File: config.mk
export PLATFORM = asap7
export DESIGN_NAME = uart_mmio_ctrl
export DESIGN_NICKNAME = d
export VERILOG_FILES = /design/src/rtl/uart_mmio_pkg.sv /design/src/rtl/sync_fifo.sv /design/src/rtl/uart_mmio_ctrl.sv
export SDC_FILE = /design/constraint.sdc
export NUM_CORES = 1
export LEC_CHECK = 0
export ABC_AREA = 1
export ABC_CLOCK_PERIOD_IN_PS = 430
export BUFFER_PORTS_ARGS = -buffer_cell BUFx2_ASAP7_75t_R
export CAP_MARGIN = 40
export CORE_UTILIZATION = 35
export CORNER = TC
export DETAILED_ROUTE_END_ITERATION = 10
export SLEW_MARGIN = 30
export SYNTH_ARGS = -nofsm -noshare
export SYNTH_HDL_FRONTEND = slang
export SYNTH_SLANG_ARGS = --single-unit
File: constraint.sdc
# times in ps, capacitances in fF
create_clock -name i_clk -period 430 [get_ports i_clk]
set_clock_uncertainty 5 [all_clocks]
set_input_delay 43 -clock i_clk [delete_from_list [all_inputs] [get_ports i_clk]]
set_output_delay 43 -clock i_clk [all_outputs]
set_load 10 [all_outputs]
File: src/rtl/uart_mmio_pkg.sv
// uart_mmio_pkg: shared constants for the UART MMIO controller.
//   - Register offsets relative to the I/O region base.
//   - Bit positions inside the status register.
package uart_mmio_pkg;

    localparam logic [27:0] OFF_STATUS = 28'h0;
    localparam logic [27:0] OFF_RXDATA = 28'h4;
    localparam logic [27:0] OFF_TXDATA = 28'h8;
    localparam logic [27:0] OFF_LEVELS = 28'hC;

    localparam int unsigned ST_TX_NOT_FULL  = 0;
    localparam int unsigned ST_RX_NOT_EMPTY = 1;
    localparam int unsigned ST_RX_OVF       = 2;

endpackage

File: src/rtl/sync_fifo.sv
// sync_fifo: single-clock circular FIFO.
//   i_clk, i_rst_n       clock, asynchronous active-low reset
//   i_push, i_wdata      write request and data
//   i_pop                read request (ignored while empty)
//   o_rdata              head entry, 0 while empty
//   o_full, o_empty      occupancy flags
//   o_count              entries held, 0..DEPTH
// A push while full is accepted only if a pop happens in the same cycle.
module sync_fifo #(
    parameter int unsigned WIDTH = 8,
    parameter int unsigned DEPTH = 8
) (
    input  logic                     i_clk,
    input  logic                     i_rst_n,
    input  logic                     i_push,
    input  logic [WIDTH-1:0]         i_wdata,
    input  logic                     i_pop,
    output logic [WIDTH-1:0]         o_rdata,
    output logic                     o_full,
    output logic                     o_empty,
    output logic [$clog2(DEPTH):0]   o_count
);

    localparam int unsigned AW = $clog2(DEPTH);
    localparam logic [AW:0]   CNT_FULL = (AW + 1)'(DEPTH);
    localparam logic [AW:0]   CNT_ONE  = (AW + 1)'(1);
    localparam logic [AW-1:0] PTR_ONE  = AW'(1);

    logic [WIDTH-1:0] r_mem [DEPTH];
    logic [AW-1:0]    r_wptr;
    logic [AW-1:0]    r_rptr;
    logic [AW:0]      r_count;
    logic             w_push;
    logic             w_pop;

    assign o_full  = (r_count == CNT_FULL);
    assign o_empty = (r_count == '0);
    assign o_count = r_count;
    assign o_rdata = o_empty ? '0 : r_mem[r_rptr];

    assign w_pop  = i_pop && !o_empty;
    assign w_push = i_push && (!o_full || w_pop);

    always_ff @(posedge i_clk or negedge i_rst_n) begin
        if (!i_rst_n) begin
            r_wptr  <= '0;
            r_rptr  <= '0;
            r_count <= '0;
        end else begin
            if (w_push) r_wptr <= r_wptr + PTR_ONE;
            if (w_pop)  r_rptr <= r_rptr + PTR_ONE;
            case ({w_push, w_pop})
                2'b10:   r_count <= r_count + CNT_ONE;
                2'b01:   r_count <= r_count - CNT_ONE;
                default: r_count <= r_count;
            endcase
        end
    end

    // Storage needs no reset: entries are only visible once pushed.
    always_ff @(posedge i_clk) begin
        if (w_push) r_mem[r_wptr] <= i_wdata;
    end

endmodule

File: src/rtl/uart_mmio_ctrl.sv
// uart_mmio_ctrl: memory-mapped UART sequencer for the CPU I/O region.
//   i_clk, i_rst_n                  clock, asynchronous active-low reset
//   i_addr, i_wdata, i_we, i_re     CPU data-memory access (single cycle)
//   o_rdata                         registered load result
//   o_uart_data_in(_valid), i_uart_data_in_ready    TX handshake to UART
//   i_uart_data_out(_valid), o_uart_data_out_ready  RX handshake from UART
// Registers: 0x0 status, 0x4 RX data (pop), 0x8 TX data (push), 0xC levels.
module uart_mmio_ctrl
    import uart_mmio_pkg::*;
#(
    parameter int unsigned DEPTH = 8,
    parameter logic [31:0] BASE  = 32'h8000_0000
) (
    input  logic        i_clk,
    input  logic        i_rst_n,
    input  logic [31:0] i_addr,
    input  logic [31:0] i_wdata,
    input  logic        i_we,
    input  logic        i_re,
    output logic [31:0] o_rdata,
    output logic [7:0]  o_uart_data_in,
    output logic        o_uart_data_in_valid,
    input  logic        i_uart_data_in_ready,
    input  logic [7:0]  i_uart_data_out,
    input  logic        i_uart_data_out_valid,
    output logic        o_uart_data_out_ready
);

    localparam int unsigned CW = $clog2(DEPTH) + 1;

    logic [31:0]   r_rdata;
    logic          r_ovf;

    logic          w_in_region;
    logic [27:0]   w_off;
    logic          w_wr;
    logic          w_rd;
    logic          w_rd_status;
    logic          w_tx_push;
    logic          w_tx_pop;
    logic          w_rx_pop;
    logic          w_ovf_set;
    logic [31:0]   w_rdata_d;

    logic          w_tx_full;
    logic          w_tx_empty;
    logic [CW-1:0] w_tx_count;
    logic          w_rx_full;
    logic          w_rx_empty;
    logic [CW-1:0] w_rx_count;
    logic [7:0]    w_rx_head;
    logic          w_unused_wdata;

    assign w_unused_wdata = ^i_wdata[31:8];

    assign w_in_region = (i_addr[31:28] == BASE[31:28]);
    assign w_off       = i_addr[27:0] - BASE[27:0];
    assign w_wr        = i_we && w_in_region;
    // A simultaneous store wins: the load side has no effect and returns 0.
    assign w_rd        = i_re && !i_we && w_in_region;
    assign w_rd_status = w_rd && (w_off == OFF_STATUS);

    // TX fullness is judged before the edge, so a drain in the same cycle
    // does not rescue a store into a full FIFO.
    assign w_tx_push = w_wr && (w_off == OFF_TXDATA) && !w_tx_full;
    assign w_tx_pop  = !w_tx_empty && i_uart_data_in_ready;

    assign w_rx_pop  = w_rd && (w_off == OFF_RXDATA) && !w_rx_empty;
    assign w_ovf_set = i_uart_data_out_valid && w_rx_full && !w_rx_pop;

    assign o_uart_data_in_valid  = !w_tx_empty;
    assign o_uart_data_out_ready = 1'b1;
    assign o_rdata               = r_rdata;

    sync_fifo #(
        .WIDTH (8),
        .DEPTH (DEPTH)
    ) u_tx_fifo (
        .i_clk   (i_clk),
        .i_rst_n (i_rst_n),
        .i_push  (w_tx_push),
        .i_wdata (i_wdata[7:0]),
        .i_pop   (w_tx_pop),
        .o_rdata (o_uart_data_in),
        .o_full  (w_tx_full),
        .o_empty (w_tx_empty),
        .o_count (w_tx_count)
    );

    // Push-while-full with a CPU pop is accepted inside the FIFO.
    sync_fifo #(
        .WIDTH (8),
        .DEPTH (DEPTH)
    ) u_rx_fifo (
        .i_clk   (i_clk),
        .i_rst_n (i_rst_n),
        .i_push  (i_uart_data_out_valid),
        .i_wdata (i_uart_data_out),
        .i_pop   (w_rx_pop),
        .o_rdata (w_rx_head),
        .o_full  (w_rx_full),
        .o_empty (w_rx_empty),
        .o_count (w_rx_count)
    );

    always_comb begin
        w_rdata_d = '0;
        if (w_rd) begin
            case (w_off)
                OFF_STATUS: begin
                    w_rdata_d[ST_TX_NOT_FULL]  = !w_tx_full;
                    w_rdata_d[ST_RX_NOT_EMPTY] = !w_rx_empty;
                    // Report an overflow that is being set this very cycle.
                    w_rdata_d[ST_RX_OVF]       = r_ovf || w_ovf_set;
                end
                OFF_RXDATA: w_rdata_d = {24'b0, w_rx_head};
                OFF_LEVELS: w_rdata_d = {16'b0, 8'(w_rx_count), 8'(w_tx_count)};
                default:    w_rdata_d = '0;
            endcase
        end
    end

    always_ff @(posedge i_clk or negedge i_rst_n) begin
        if (!i_rst_n) begin
            r_rdata <= '0;
            r_ovf   <= 1'b0;
        end else begin
            if (i_re) r_rdata <= w_rdata_d;
            if (w_ovf_set)        r_ovf <= 1'b1;
            else if (w_rd_status) r_ovf <= 1'b0;
        end
    end

endmodule

==> summary by stage, run 1 <==
Critical path
The startpoint identified for the worst register-to-register timing path is u_tx_fifo.o_count[3]. The critical path goes through INVx1, NAND2x2, OA21x2, OA21x2, AOI221x1, BUFx2. The largest single stage delay on the critical path is approximately 70 ps. The classification of the worst setup path is flop to output port. Setup slack on the worst reg-to-reg path comes out at around 44 ps. Data on the critical path is required at its endpoint by around 380 ps.

The worst setup path is launched from a flop. The number of cells on the worst reg-to-reg path is 12. The arrival time at the worst endpoint is 357 ps. The end of the worst register-to-register path is u_tx_fifo.o_count[3]. Along the worst path, the maximum fanout reaches 17.

STA classifies the critical path endpoint as an output port. The cell occurring most often along the worst timing path is OA21x2_ASAP7_75t_R. The largest individual stage delay along the critical path comes from the cell DFFASRHQNx1_ASAP7_75t_R.

Outcome
The run finished with clean final reports.

Synthesis
Of the total synthesized cell area, the portion taken by full adders, half adders and majority gates is 0.006537. The register area share after synthesis is 0.3990. The prevailing post-synth register cell is DFFHQNx1_ASAP7_75t_R. The share of synthesized area in the top cell type comes to 0.2988. For this run, the number of Yosys warnings is 1. Of the total synthesized cell area, the portion taken by XOR and XNOR cells is 0.01798. The number of flip-flops and latches in the synthesized netlist is roughly 160. The biggest area contributor in the post-synthesis netlist is DFFHQNx1_ASAP7_75t_R. For this run, asynchronously set or reset flops after synthesis account for 0.2050. The synthesized netlist contains 36 unique library cells. Of the total synthesized cell area, the portion taken by AND, OR, NAND and NOR gates is 0.1960. The average instance area after synthesis is about 0.13 sq um. The mapped netlist covers roughly 120 sq um.

The compound-cell area share of the yosys netlist is 0.3029. After technology mapping, the gate count stands at roughly 950. The dominant combinational cell family by area after synthesis is compound AO/OA/AOI/OAI gates. Sorting the synthesized cells by area gives the leading types as DFFHQNx1_ASAP7_75t_R, AO21x1_ASAP7_75t_R, DFFASRHQNx1_ASAP7_75t_R, OAI21x1_ASAP7_75t_R, NAND2x1_ASAP7_75t_R.

GRT
The total overflow reported by the global router is 0. The number of global-route vias before repair came to roughly 8,200. In the global route stage, overall resource usage came out at 0.07856. The first global-routing pass estimated between 4000 and 5000 microns of wire.

Entering global routing, the biggest net connects 45 pins.

Die
The floorplan step set the die width to between 20 and 25 microns. The die is 20.89 microns tall. In this run the count of I/O pins placed on the die edge is 120. For this configuration, the core starts out at a cell density of 0.3558. After floorplanning, the core was divided into 69 placement rows. The area of the die is around 440 sq um. The area of the core is 351.1 sq um.

Placement
The placed instance area is about 130 sq um. The count of buffers from port buffering is between 70 and 80. Detailed placement ended at an HPWL of about 1800 microns. The placer's final routability congestion estimate is 0.5364.

Clock network
For the worst-skew pair, the clock arrives at the later sink with an insertion delay of approximately 87 ps. In this run the clock root is driven by a BUFx4_ASAP7_75t_R. TritonCTS built the clock tree. The number of sinks handled by clock tree synthesis is 161. The clock-pin slew on the worst setup and hold paths is approximately 20 ps. The maximum number of buffers from clock root to sink is 2. The H-tree was split into 4 levels. The number of buffers created by CTS is 17.

Worst hold path
The endpoint with the worst hold slack is u_tx_fifo.r_mem[5][7]. The worst hold path begins at i_wdata[7]. Counting instances, the worst hold path has a depth of 3. The type of the most critical hold path is input pin to flop.

Power and ir drop
Overall power consumption after layout is estimated at between 2 and 2.5 mW. IR analysis of the VDD net gives a maximum drop of between 3000 and 4000 uV. Summed over all cells, the static leakage comes to 111.9 nW. For this design the ratio of total power to cell area is between 10,000 and 15,000 mW/mm^2.

Drt
After detailed routing, the number of vias per cell comes to roughly 7.4. The total wire length is ~2800 microns. In the routed design, unresolved DRC markers number 0. The DRC violation total after the first TritonRoute iteration is 156. The overall via count from detail_route is 8,811. The average routed wire per standard cell is roughly 2.3 microns. The detail route stage leaves a number of antenna-violating nets equal to 0. The number of search-and-repair iterations in the first detailed-routing pass is 4.

STA
The number of slew-limit violations in the final report is 0. The number of hold violations in the final report was 0. The final-report setup violation count is 0. The highest attainable clock frequency is about 2500 MHz.

The final critical delay including setup and external delays is between 400 and 500 ps. In this run the tightest slew margin relative to its limit is 0.4913. At the pin with the least slew margin, the transition time is ~160 ps. Setup repair after global routing left no endpoint under its margin. Adding up every negative setup slack in the final design gives 0 ps.

Dividing the final minimum period by the clock period gives 0.9417.

Cells and area
Summing all non-filler instances in the final layout gives an area of about 140 sq um. From synthesis to final layout, the design area changed by 10.95%. The sequential cells in the finished layout cover a total of approximately 50 sq um. The proportion of layout cells with a drive suffix above 1 is 0.2144. The multi-input combinational cells in the finished layout cover a total of about 65 sq um.

The net count of the finished layout is 1,128. The antenna diode instance count is 0. The layout has between 1,500 and 2,000 filler cells.

Job
The reported max-cap violation count is 0.
[critical path: cells and delay by family, from the launching register on]
| kind | cells | cell delay, ps |
|---|---|---|
| compound gates | 3 | 77 |
| buf+inv | 2 | 74 |
| flops | 1 | 69 |
| simple gates | 1 | 45 |
[layer usage]
layer / vias up / track usage / wire (microns)
M7: - / 0 / 0
M2: 4917 / 0.1738 / 1090
M6: 0 / 0 / 0
M4: 104 / 0.01847 / 168
M1: 3396 / - / -
M3: 394 / 0.1676 / 1450
M5: 0 / 0.02027 / 95
[worst max-delay path by stage]
stage,startpoint,endpoint,slack (ps),cells past startpoint
after floorplan,u_tx_fifo.o_count[2],u_tx_fifo.o_count[3],25,13
after global placement,u_tx_fifo.o_count[3],u_tx_fifo.o_count[3],46,12
after detailed placement,u_tx_fifo.o_count[3],u_tx_fifo.o_count[3],45,12
after CTS,u_tx_fifo.r_rptr[2],o_uart_data_in[7],21,5
after global routing,u_tx_fifo.r_rptr[2],o_uart_data_in[7],7,5
final,u_tx_fifo.r_rptr[1],o_uart_data_in[6],25,6
[cell type report]
cell class                 count  area share
multi-input combinational    638      0.4726
sequential                   161      0.3596
timing repair buffer         101     0.05565
clock buffer                  25     0.03703
tap                          138     0.02904
inverter                      73     0.02388
tie                           54     0.01704
clock inverter                 7    0.005155
[per-stage QoR]
| step | std cells | hold WS [ps] | setup WS, ps | utilization |
|---|---|---|---|---|
| floorplan | 1006 | 16.84 | 24.94 | - |
| global placement | 1158 | 51.87 | 45.92 | 0.3763 |
| detailed placement | 1158 | 52.44 | 44.66 | 0.3763 |
| CTS | 1197 | 3.866 | 21.00 | 0.3947 |
| global route | 1197 | 2.250 | 6.818 | 0.3947 |
| finish | 1197 | 5.738 | 25.07 | 0.3947 |
[registers in the layout, summed over array words and instances (netlist names)]
name and flops:
u_rx_fifo.r_mem 64, o_rdata 12, u_tx_fifo.r_rptr 3, u_tx_fifo.r_wptr 3
r_ovf 1, u_tx_fifo.r_mem 64, u_rx_fifo.r_rptr 3, u_tx_fifo.o_count 4
u_rx_fifo.r_wptr 3, u_rx_fifo.o_count 4
[cells by family (layout without fill, tap and decap cells)]
| family | count (synthesis) | count (layout) |
|---|---|---|
| flip-flops | 161 | 161 |
| buffers and inverters | 153 | 206 |
| adder cells (fa/ha/maj) | 4 | 4 |
| XOR/XNOR | 14 | 14 |
| other | 2 | 54 |
| AND/OR/NAND/NOR | 241 | 241 |
| AO/OA/AOI/OAI | 379 | 379 |
[repair_timing]
action | 4_1_cts | 5_1_grt
resized for setup | 2 | 0
endpoints found under the setup margin | 8 | 0
endpoints found under the hold margin | 41 | 0
hold buffers | 7 | 0
setup buffers | 0 | 0
[layout by cell type (no fill, tap or decap), drive strengths merged, types with 14 or more instances in the layout]
cell type,count
XOR2,14
BUF,126
TIEHI,34
AO21,236
DFFHQN,128
NAND2,107
OA21,29
OR4,64
OAI21,84
NOR2,36
INV,80
DFFASRHQN,33
TIELO,20
AND2,15
[report_power, final]
part           internal (mW)  switching [mW]
clock network          0.257           0.186
logic                  0.353           0.510
registers              0.625          0.0755
total                   1.23           0.771
[cell usage after synthesis (all sizes together) (14+ instances only)]
cell type / n
AO21: 236
NAND2: 107
OA21: 29
BUF: 80
DFFHQN: 128
INV: 73
DFFASRHQN: 33
AND2: 15
NOR2: 36
OAI21: 84
XOR2: 14
OR4: 64
(Power assumes the default switching activity.)
==> run 2: changes to the inputs <==
--- a/config.mk
+++ b/config.mk
@@ -11,2 +11,3 @@
 export CAP_MARGIN = 40
+export CORE_ASPECT_RATIO = 0.75
 export CORE_UTILIZATION = 35
--- a/constraint.sdc
+++ b/constraint.sdc
@@ -5,2 +5,2 @@
 set_output_delay 43 -clock i_clk [all_outputs]
-set_load 10 [all_outputs]
+set_load 5 [all_outputs]
==> run 2 against run 1 <==
Utilization rose by 0.71 points. Clock power increased by 26%. Flip-flop and latch count unchanged. Count of clock-buffer cells in the layout shrank 4.
==> summary by stage, run 2 (synthesis gave the netlist of run 1 again) <==
Critical path
The classification of the worst setup path is flop to output port (unchanged). The data required time at the worst endpoint came to 382 ps (about the same). The arrival time at the worst endpoint is 363 ps (was 357 ps). The cell occurring most often along the worst timing path is OA21x2_ASAP7_75t_R (unchanged). The highest net fanout along the worst path was 13 (was 17). Cells along the critical path: INVx1, NAND2x2, BUFx6f, OA21x2, OA21x2, AOI221x1, BUFx2 (was INVx1, NAND2x2, OA21x2, OA21x2, AOI221x1, BUFx2). The standard cell with the maximum stage delay on the critical path is DFFASRHQNx1_ASAP7_75t_R (unchanged). The type of element capturing the critical path was an output port (unchanged). The type of origin of the critical path was a flop (unchanged).

The longest individual stage delay on the worst path is 72 ps (was 69 ps).

Cells and area
The sequential cell area is 49.83 sq um (unchanged). The non-filler instance count after layout is 1,188 (was 1,197). The proportion of layout cells with a drive suffix above 1 is 0.2210 (was 0.2144). The multi-input logic area is 65.49 sq um (unchanged). The growth of design area from synthesis to finish was 13.41% (was 10.95%). The final-layout fill cell count is 1,676 (was 1,679). The antenna diode instance count is 0 (unchanged). The number of nets in the final layout came to 1,137 (was 1,128).

Most frequent cells in the layout: AO21x1_ASAP7_75t_R, DFFHQNx1_ASAP7_75t_R, NAND2x1_ASAP7_75t_R (unchanged). The most common cell after layout, fill and taps aside is AO21x1_ASAP7_75t_R (unchanged).

Power and ir drop
The cell area power density is 14,830 mW/mm^2 (was 14,480 mW/mm^2). The part of the total power dissipated in combinational logic is 0.401 (was 0.430). The leakage power is 116.4 nW (was 111.9 nW). The clock network fraction of design power is 0.265 (was 0.221). The largest voltage drop on the vdd net was 5523 uV (was 3643 uV). The switching power as a share of total power was 0.3649 (was 0.3845). The switching power total is 0.7668 mW (was 0.7714 mW).

The sequential power share was 0.334 (was 0.349). The cell-internal power is 1.334 mW (was 1.235 mW).

Placement
The placer's final routability congestion estimate is 0.5592 (was 0.5364). The half-perimeter wire length of the detailed placement result came to 1918 microns (was 1840 microns). The cell count after placement was 1,143 (was 1,158). The count of buffers from port buffering is 74 (unchanged). The setup slack at placement is 41.73 ps (was 44.66 ps).

GRT
The total overflow reported by the global router was 0 (unchanged). The overall global routing resource usage was 0.08264 (was 0.07856). The wire length of the first global-routing pass is 4503 microns (was 4312 microns). The number of global-route vias before repair was 8,133 (was 8,189). The largest net degree at the start of global routing is 42 (was 45).

Clock network
The number of sinks handled by clock tree synthesis is 161 (unchanged). The count of H-tree levels built during CTS is 4 (unchanged). The clock-pin slew on the worst setup and hold paths is 14 ps (was 20 ps). The number of buffers created by CTS is 17 (unchanged). The maximum number of buffers from clock root to sink is 2 (unchanged). The clock latency reported for the late side of the worst-skew pair is 81 ps (was 87 ps). The clock tree root buffer cell is BUFx8_ASAP7_75t_R (was BUFx4_ASAP7_75t_R).

The clock tree from TritonCTS is built (unchanged).

Die
The height of the die came to 18.36 microns (was 20.89 microns). The number of standard-cell rows in the floorplan is 60 (was 69). The starting density of the core was 0.3543 (was 0.3558). The area of the die is 437.2 sq um (was 436.4 sq um). The width of the die is 23.81 microns (was 20.89 microns). The number of I/O pins came to 120 (unchanged).

The area of the core is 352.5 sq um (was 351.1 sq um).

Drt
The overall via count from detail_route was 9,217 (was 8,811). The DRC violation total after the first TritonRoute iteration is 194 (was 156). The average routed wire per standard cell was 2.504 microns (was 2.343 microns). The number of search-and-repair iterations in the first detailed-routing pass is 3 (was 4).

The remaining design rule violation count came to 0 (unchanged). The vias per cell is 7.758 (was 7.361). The number of nets with antenna violations after detailed routing was 0 (unchanged). The total wire length is 2975 microns (was 2805 microns).

STA
The final clock period utilization by the worst path was 0.9555 (was 0.9417). Setup repair after global routing missed its margin: false (unchanged). The worst-case headroom to the max-slew limit is 0.5032 (was 0.4913).

The highest attainable clock frequency came to 2434 MHz (was 2470 MHz). The final critical delay including setup and external delays is 410.9 ps (was 404.9 ps). The final-report setup violation count is 0 (unchanged).

The number of slew-limit violations in the final report was 0 (unchanged). The actual transition at the worst max-transition pin is 159.0 ps (was 162.8 ps). The setup TNS was 0 ps (unchanged).

The final worst slack was 19.12 ps (was 25.07 ps). The number of hold violations in the final report is 0 (unchanged).

Worst hold path
The type of the most critical hold path is input pin to flop (unchanged).

Job
The reported max-cap violation count is 0 (unchanged).

Outcome
Run status: finished, final reports clean (unchanged).
==> run 2: changes by cell type in the layout (fill, tap and decap cells not counted), moves of 2 or more <==
cell	previous run	this run
BUFx10_ASAP7_75t_R	16	0
BUFx16f_ASAP7_75t_R	0	16
BUFx3_ASAP7_75t_R	19	28
BUFx2_ASAP7_75t_R	84	80
CKINVDCx6p67_ASAP7_75t_R	0	3
BUFx6f_ASAP7_75t_R	1	3
==> run 2: power groups by stage <==
stage          combinational, mW  sequential, mW  clock [mW]
2_1_floorplan              0.715           0.701           0
3_3_place_gp               0.812           0.713           0
3_5_place_dp               0.815           0.714           0
4_1_cts                    0.820           0.703       0.560
5_1_grt                    0.881           0.708       0.576
6_report                   0.842           0.702       0.557
==> run 2: worst max-delay path, delay by kind of cell, from the launching register on <==
family	cells	cell delay, ps
AND/OR/NAND/NOR	1	28
flip-flops	1	72
AO/OA/AOI/OAI	3	69
buffers and inverters	3	110
==> run 2: metrics by stage <==
stage / utilization / cell area [sq um] / hold slack [ps] / power, mW
global placement: 0.3740 / 131.8 / 51.71 / 1.525
global route: 0.4018 / 141.7 / 2.885 / 2.165
CTS: 0.3995 / 140.8 / 2.446 / 2.084
floorplan: - / 127.2 / 16.84 / 1.416
finish: 0.4018 / 141.7 / 5.928 / 2.101
detailed placement: 0.3740 / 131.8 / 52.04 / 1.529
==> run 2: final timing paths <==
path | depth (start not counted) | from | endpoint | slack [ps]
min | 3 | i_uart_data_in_ready | u_tx_fifo.r_rptr[0] | 6
min in group asynchronous | 3 | i_rst_n | o_rdata[1] | 9
max | 7 | u_tx_fifo.r_rptr[1] | o_uart_data_in[1] | 19
max reg2reg | 12 | u_tx_fifo.o_count[3] | u_tx_fifo.o_count[3] | 45
min reg2reg | 1 | o_rdata[4] | o_rdata[4] | 52
max in group asynchronous | 4 | i_rst_n | u_rx_fifo.o_count[0] | 326
==> run 2: final cells by class <==
class                      instances  area share
clock buffer                      21     0.04498
clock inverter                    11     0.01513
inverter                          73     0.02336
multi-input combinational        638      0.4623
sequential                       161      0.3518
tap                              120     0.02470
tie                               54     0.01667
timing repair buffer             110     0.06103
==> run 2: per-layer routing <==
layer | wire length (microns) | track usage | part of all wire
M2 | 1274 | 0.2187 | 0.43
M5 | 77 | 0.01846 | 0.026
M7 | 0 | 0 | 0
M4 | 330 | 0.02934 | 0.11
M3 | 1293 | 0.1425 | 0.43
M6 | 0 | 0 | 0
==> run 2: timing repair <==
| action | CTS | global route |
|---|---|---|
| setup buffers | 0 | 8 |
| setup endpoints to repair | 8 | 6 |
| hold buffers | 5 | 0 |
| hold endpoints to repair | 40 | 0 |
| pin swaps | 0 | 2 |
| resized for setup | 2 | 0 |
==> run 3: changes to the inputs <==
Settings changed: SYNTH_HIERARCHICAL set to 1, SYNTH_MINIMUM_KEEP_SIZE set to 0.
==> run 3 against run 2 <==
Synthesized area grew 11%. Synthesized cell count grew 20%. Sequential power shrank 5.8%. Clock power decreased by 2%. Sequential share of layout area down 3.1 points. Worst setup slack better by 1.1 ps. Worst hold slack worse by 4.2 ps. Utilization down 0.26 points. Maximum frequency up 0.27%. Global-route usage down 1.3 points.
==> summary by stage, run 3 <==
Job
The reported max-cap violation count came to 0 (unchanged).

Cells and area
The non-filler instance count after layout was 1,387 (was 1,188). The number of nets in the final layout is 1,328 (was 1,137). The antenna diode instance count is 0 (unchanged). Most frequent cells in the layout: INVx1_ASAP7_75t_R, OAI21x1_ASAP7_75t_R, NAND2x1_ASAP7_75t_R (was AO21x1_ASAP7_75t_R, DFFHQNx1_ASAP7_75t_R, NAND2x1_ASAP7_75t_R).

The growth of design area from synthesis to finish is 12.21% (was 13.41%). The proportion of layout cells with a drive suffix above 1 came to 0.2054 (was 0.2210). The most common cell after layout, fill and taps aside was INVx1_ASAP7_75t_R (was AO21x1_ASAP7_75t_R).

Critical path
The classification of the worst setup path is flop to flop (was flop to output port). The type of origin of the critical path is a flop (unchanged). The longest individual stage delay on the worst path is 74 ps (was 72 ps). The standard cell with the maximum stage delay on the critical path is DFFASRHQNx1_ASAP7_75t_R (unchanged). The highest net fanout along the worst path was 22 (was 13). The type of element capturing the critical path is a flop (was output port). Cells along the critical path: NAND2x2, NOR2x2, INVx1, AND5x1, AND5x1, INVx1, AOI21x1, NAND2x2, BUFx4f, OR3x1, NAND2x1 (was INVx1, NAND2x2, BUFx6f, OA21x2, OA21x2, AOI221x1, BUFx2). The arrival time at the worst endpoint is 468 ps (was 363 ps). The data required time at the worst endpoint is 488 ps (was 382 ps).

Placement
The count of buffers from port buffering is 74 (unchanged). The cell count after placement is 1,343 (was 1,143). The placer's final routability congestion estimate came to 0.5340 (was 0.5592). The half-perimeter wire length of the detailed placement result is 1855 microns (was 1918 microns).

STA
Setup repair after global routing missed its margin: false (unchanged). The final critical delay including setup and external delays is 409.8 ps (was 410.9 ps). The final clock period utilization by the worst path is 0.9530 (was 0.9555). The worst-case headroom to the max-slew limit came to 0.5390 (was 0.5032). The actual transition at the worst max-transition pin was 147.5 ps (was 159.0 ps).

The number of hold violations in the final report is 0 (unchanged). The number of slew-limit violations in the final report is 0 (unchanged). The highest attainable clock frequency was 2440 MHz (was 2434 MHz). The setup TNS is 0 ps (unchanged). The final-report setup violation count is 0 (unchanged).

GRT
The overall global routing resource usage is 0.06945 (was 0.08264). The largest net degree at the start of global routing came to 68 (was 42). The number of global-route vias before repair is 8,374 (was 8,133). The wire length of the first global-routing pass is 4240 microns (was 4503 microns).

The total overflow reported by the global router is 0 (unchanged).

Synthesis
The cell with the most instances after synthesis is INVx1_ASAP7_75t_R (was AO21x1_ASAP7_75t_R). The post-synthesis instance area is 138.6 sq um (was 124.9 sq um). The library cell with the largest summed area after synthesis is DFFHQNx1_ASAP7_75t_R (unchanged). The synthesized instance count was 1,144 (was 954). Top area cells in the synthesized netlist: DFFHQNx1_ASAP7_75t_R, OAI21x1_ASAP7_75t_R, NAND2x1_ASAP7_75t_R, DFFASRHQNx1_ASAP7_75t_R, OR3x1_ASAP7_75t_R (was DFFHQNx1_ASAP7_75t_R, AO21x1_ASAP7_75t_R, DFFASRHQNx1_ASAP7_75t_R, OAI21x1_ASAP7_75t_R, NAND2x1_ASAP7_75t_R).

The number of flip-flops and latches in the synthesized netlist is 161 (unchanged). The share of Yosys cell area claimed by the top area cell type is 0.2694 (was 0.2988). The register area share after synthesis is 0.3597 (was 0.3990). The average instance area after synthesis is 0.1211 sq um (was 0.1309 sq um). The distinct cell type count after synthesis is 39 (was 36). Commonest cells post-synth: INVx1_ASAP7_75t_R, OAI21x1_ASAP7_75t_R, NAND2x1_ASAP7_75t_R (was AO21x1_ASAP7_75t_R, DFFHQNx1_ASAP7_75t_R, NAND2x1_ASAP7_75t_R).

The async set or reset register ratio after synthesis was 0.2050 (unchanged). The prevailing post-synth register cell is DFFHQNx1_ASAP7_75t_R (unchanged). The total of warnings raised by yosys came to 34 (was 1).

Die
The area of the die came to 480.3 sq um (was 437.2 sq um). The area of the core was 389.5 sq um (was 352.5 sq um). The starting density of the core is 0.3558 (was 0.3543). The number of I/O pins is 120 (unchanged).

The number of standard-cell rows in the floorplan is 63 (was 60). The height of the die is 19.23 microns (was 18.36 microns). The width of the die is 24.97 microns (was 23.81 microns).

Drt
The remaining design rule violation count is 0 (unchanged). The DRC violation total after the first TritonRoute iteration is 141 (was 194). The average routed wire per standard cell is 1.948 microns (was 2.504 microns).

The total wire length is 2702 microns (was 2975 microns). The overall via count from detail_route is 9,481 (was 9,217). The number of nets with antenna violations after detailed routing was 0 (unchanged).

The vias per cell was 6.836 (was 7.758). The number of search-and-repair iterations in the first detailed-routing pass is 4 (was 3).

Clock network
The clock tree from TritonCTS is built (unchanged). The count of H-tree levels built during CTS is 4 (unchanged). The clock tree root buffer cell is BUFx8_ASAP7_75t_R (unchanged).

The number of buffers created by CTS is 17 (unchanged). The maximum number of buffers from clock root to sink is 2 (unchanged). The clock latency reported for the late side of the worst-skew pair is 82 ps (was 81 ps). The clock-pin slew on the worst setup and hold paths is 14 ps (about the same).

The number of sinks handled by clock tree synthesis is 161 (unchanged).

Power and ir drop
The sum of internal, switching and leakage power is 2.025 mW (was 2.101 mW). The largest voltage drop on the vdd net is 4921 uV (was 5523 uV). The cell area power density is 13,020 mW/mm^2 (was 14,830 mW/mm^2). The leakage power is 129.6 nW (was 116.4 nW).

Worst hold path
The type of the most critical hold path is input pin to async pin (was input pin to flop).

Outcome
Run status: finished, final reports clean (unchanged).
## run 3: changes by cell type in the layout (fill, tap and decap cells not counted), sizes merged, moves of 8 or more
cell | before | now
AO21 | 236 | 37
AOI211 | 2 | 10
AND2 | 15 | 6
OAI21 | 84 | 160
OR4 | 64 | 0
OA21 | 29 | 53
AO221 | 0 | 13
NOR2 | 36 | 57
INV | 80 | 209
BUF | 131 | 144
NAND2 | 107 | 169
OR3 | 2 | 129
## run 3: cell type report
cell class                      instances  area [sq um]
Clock buffer                           21         6.269
Clock inverter                         11         2.085
Fill cell                            1896         234.0
Inverter                              202         9.040
Multi-Input combinational cell        689         72.16
Sequential cell                       161         49.83
Tap cell                              126         3.674
Tie cell                               54         2.362
Timing Repair Buffer                  123         10.05
## run 3: metrics by stage
stage | cell area (sq um) | worst slack, ps | hold slack, ps | utilization
detailed placement | 146.0 | 8.320 | 53.62 | 0.3750
CTS | 154.8 | 0.5626 | 2.249 | 0.3974
finish | 155.5 | 20.22 | 1.695 | 0.3992
global placement | 146.0 | 11.32 | 53.17 | 0.3750
global route | 155.5 | 3.350 | 2.939 | 0.3992
floorplan | 140.7 | 22.25 | 16.84 | -
## run 3: worst paths after layout
check / start / to / slack, ps / cells past startpoint
worst max-delay path: u_tx_fifo/o_count[0] / u_tx_fifo/r_mem[3][7] / 20 / 11
min in group i_clk: i_addr[3] / o_rdata[3] / 10 / 3
max in group asynchronous: i_rst_n / o_rdata[0] / 331 / 4
worst min register to register: r_ovf / r_ovf / 53 / 1
worst min-delay path: i_rst_n / o_rdata[5] / 2 / 3
worst max register to register: u_tx_fifo/o_count[0] / u_tx_fifo/r_mem[3][7] / 20 / 11
## run 3: power breakdown
group,switching (mW),total [mW],internal [mW]
combinational,0.517,0.815,0.298
sequential,0.0523,0.661,0.609
clock,0.220,0.548,0.328
total,0.789,2.02,1.24
## run 3: timing repair
item | in CTS | in global routing
hold buffers | 5 | 0
endpoints found under the setup margin | 0 | 43
setup buffers | 0 | 7
endpoints found under the hold margin | 38 | 0
resized for setup | 0 | 2
## run 3: worst max-delay path: cells and delay by family, from the launching register on
kind                   cells  cell delay [ps]
AND/OR/NAND/NOR            7              200
flip-flops                 1               74
buffers and inverters      3               65
AO/OA/AOI/OAI              1               36
## run 3: layer usage
| metal | GRT usage | vias up | wire length, microns | part of all wire |
|---|---|---|---|---|
| M1 | - | 3809 | - | - |
| M2 | 0.1895 | 5198 | 1275 | 0.47 |
| M3 | 0.1160 | 416 | 1134 | 0.42 |
| M4 | 0.02232 | 58 | 238 | 0.088 |
| M5 | 0.01464 | 0 | 53 | 0.020 |
| M6 | 0 | 0 | 0 | 0 |
| M7 | 0 | - | 0 | 0 |
## run 3: kinds of logic (layout without fill, tap and decap cells)
logic type                 after synthesis  after routing  share of synthesized area
and+or+nand+nor                        380            380                     0.2551
AOI/OAI and AO/OA                      293            293                     0.2461
buffers and inverters                  290            357                     0.1187
DFF                                    161            161                     0.3597
xor gates and xnor gates                14             14                    0.01621
other                                    4             54                   0.001263
adders and majority gates                2              2                   0.002946
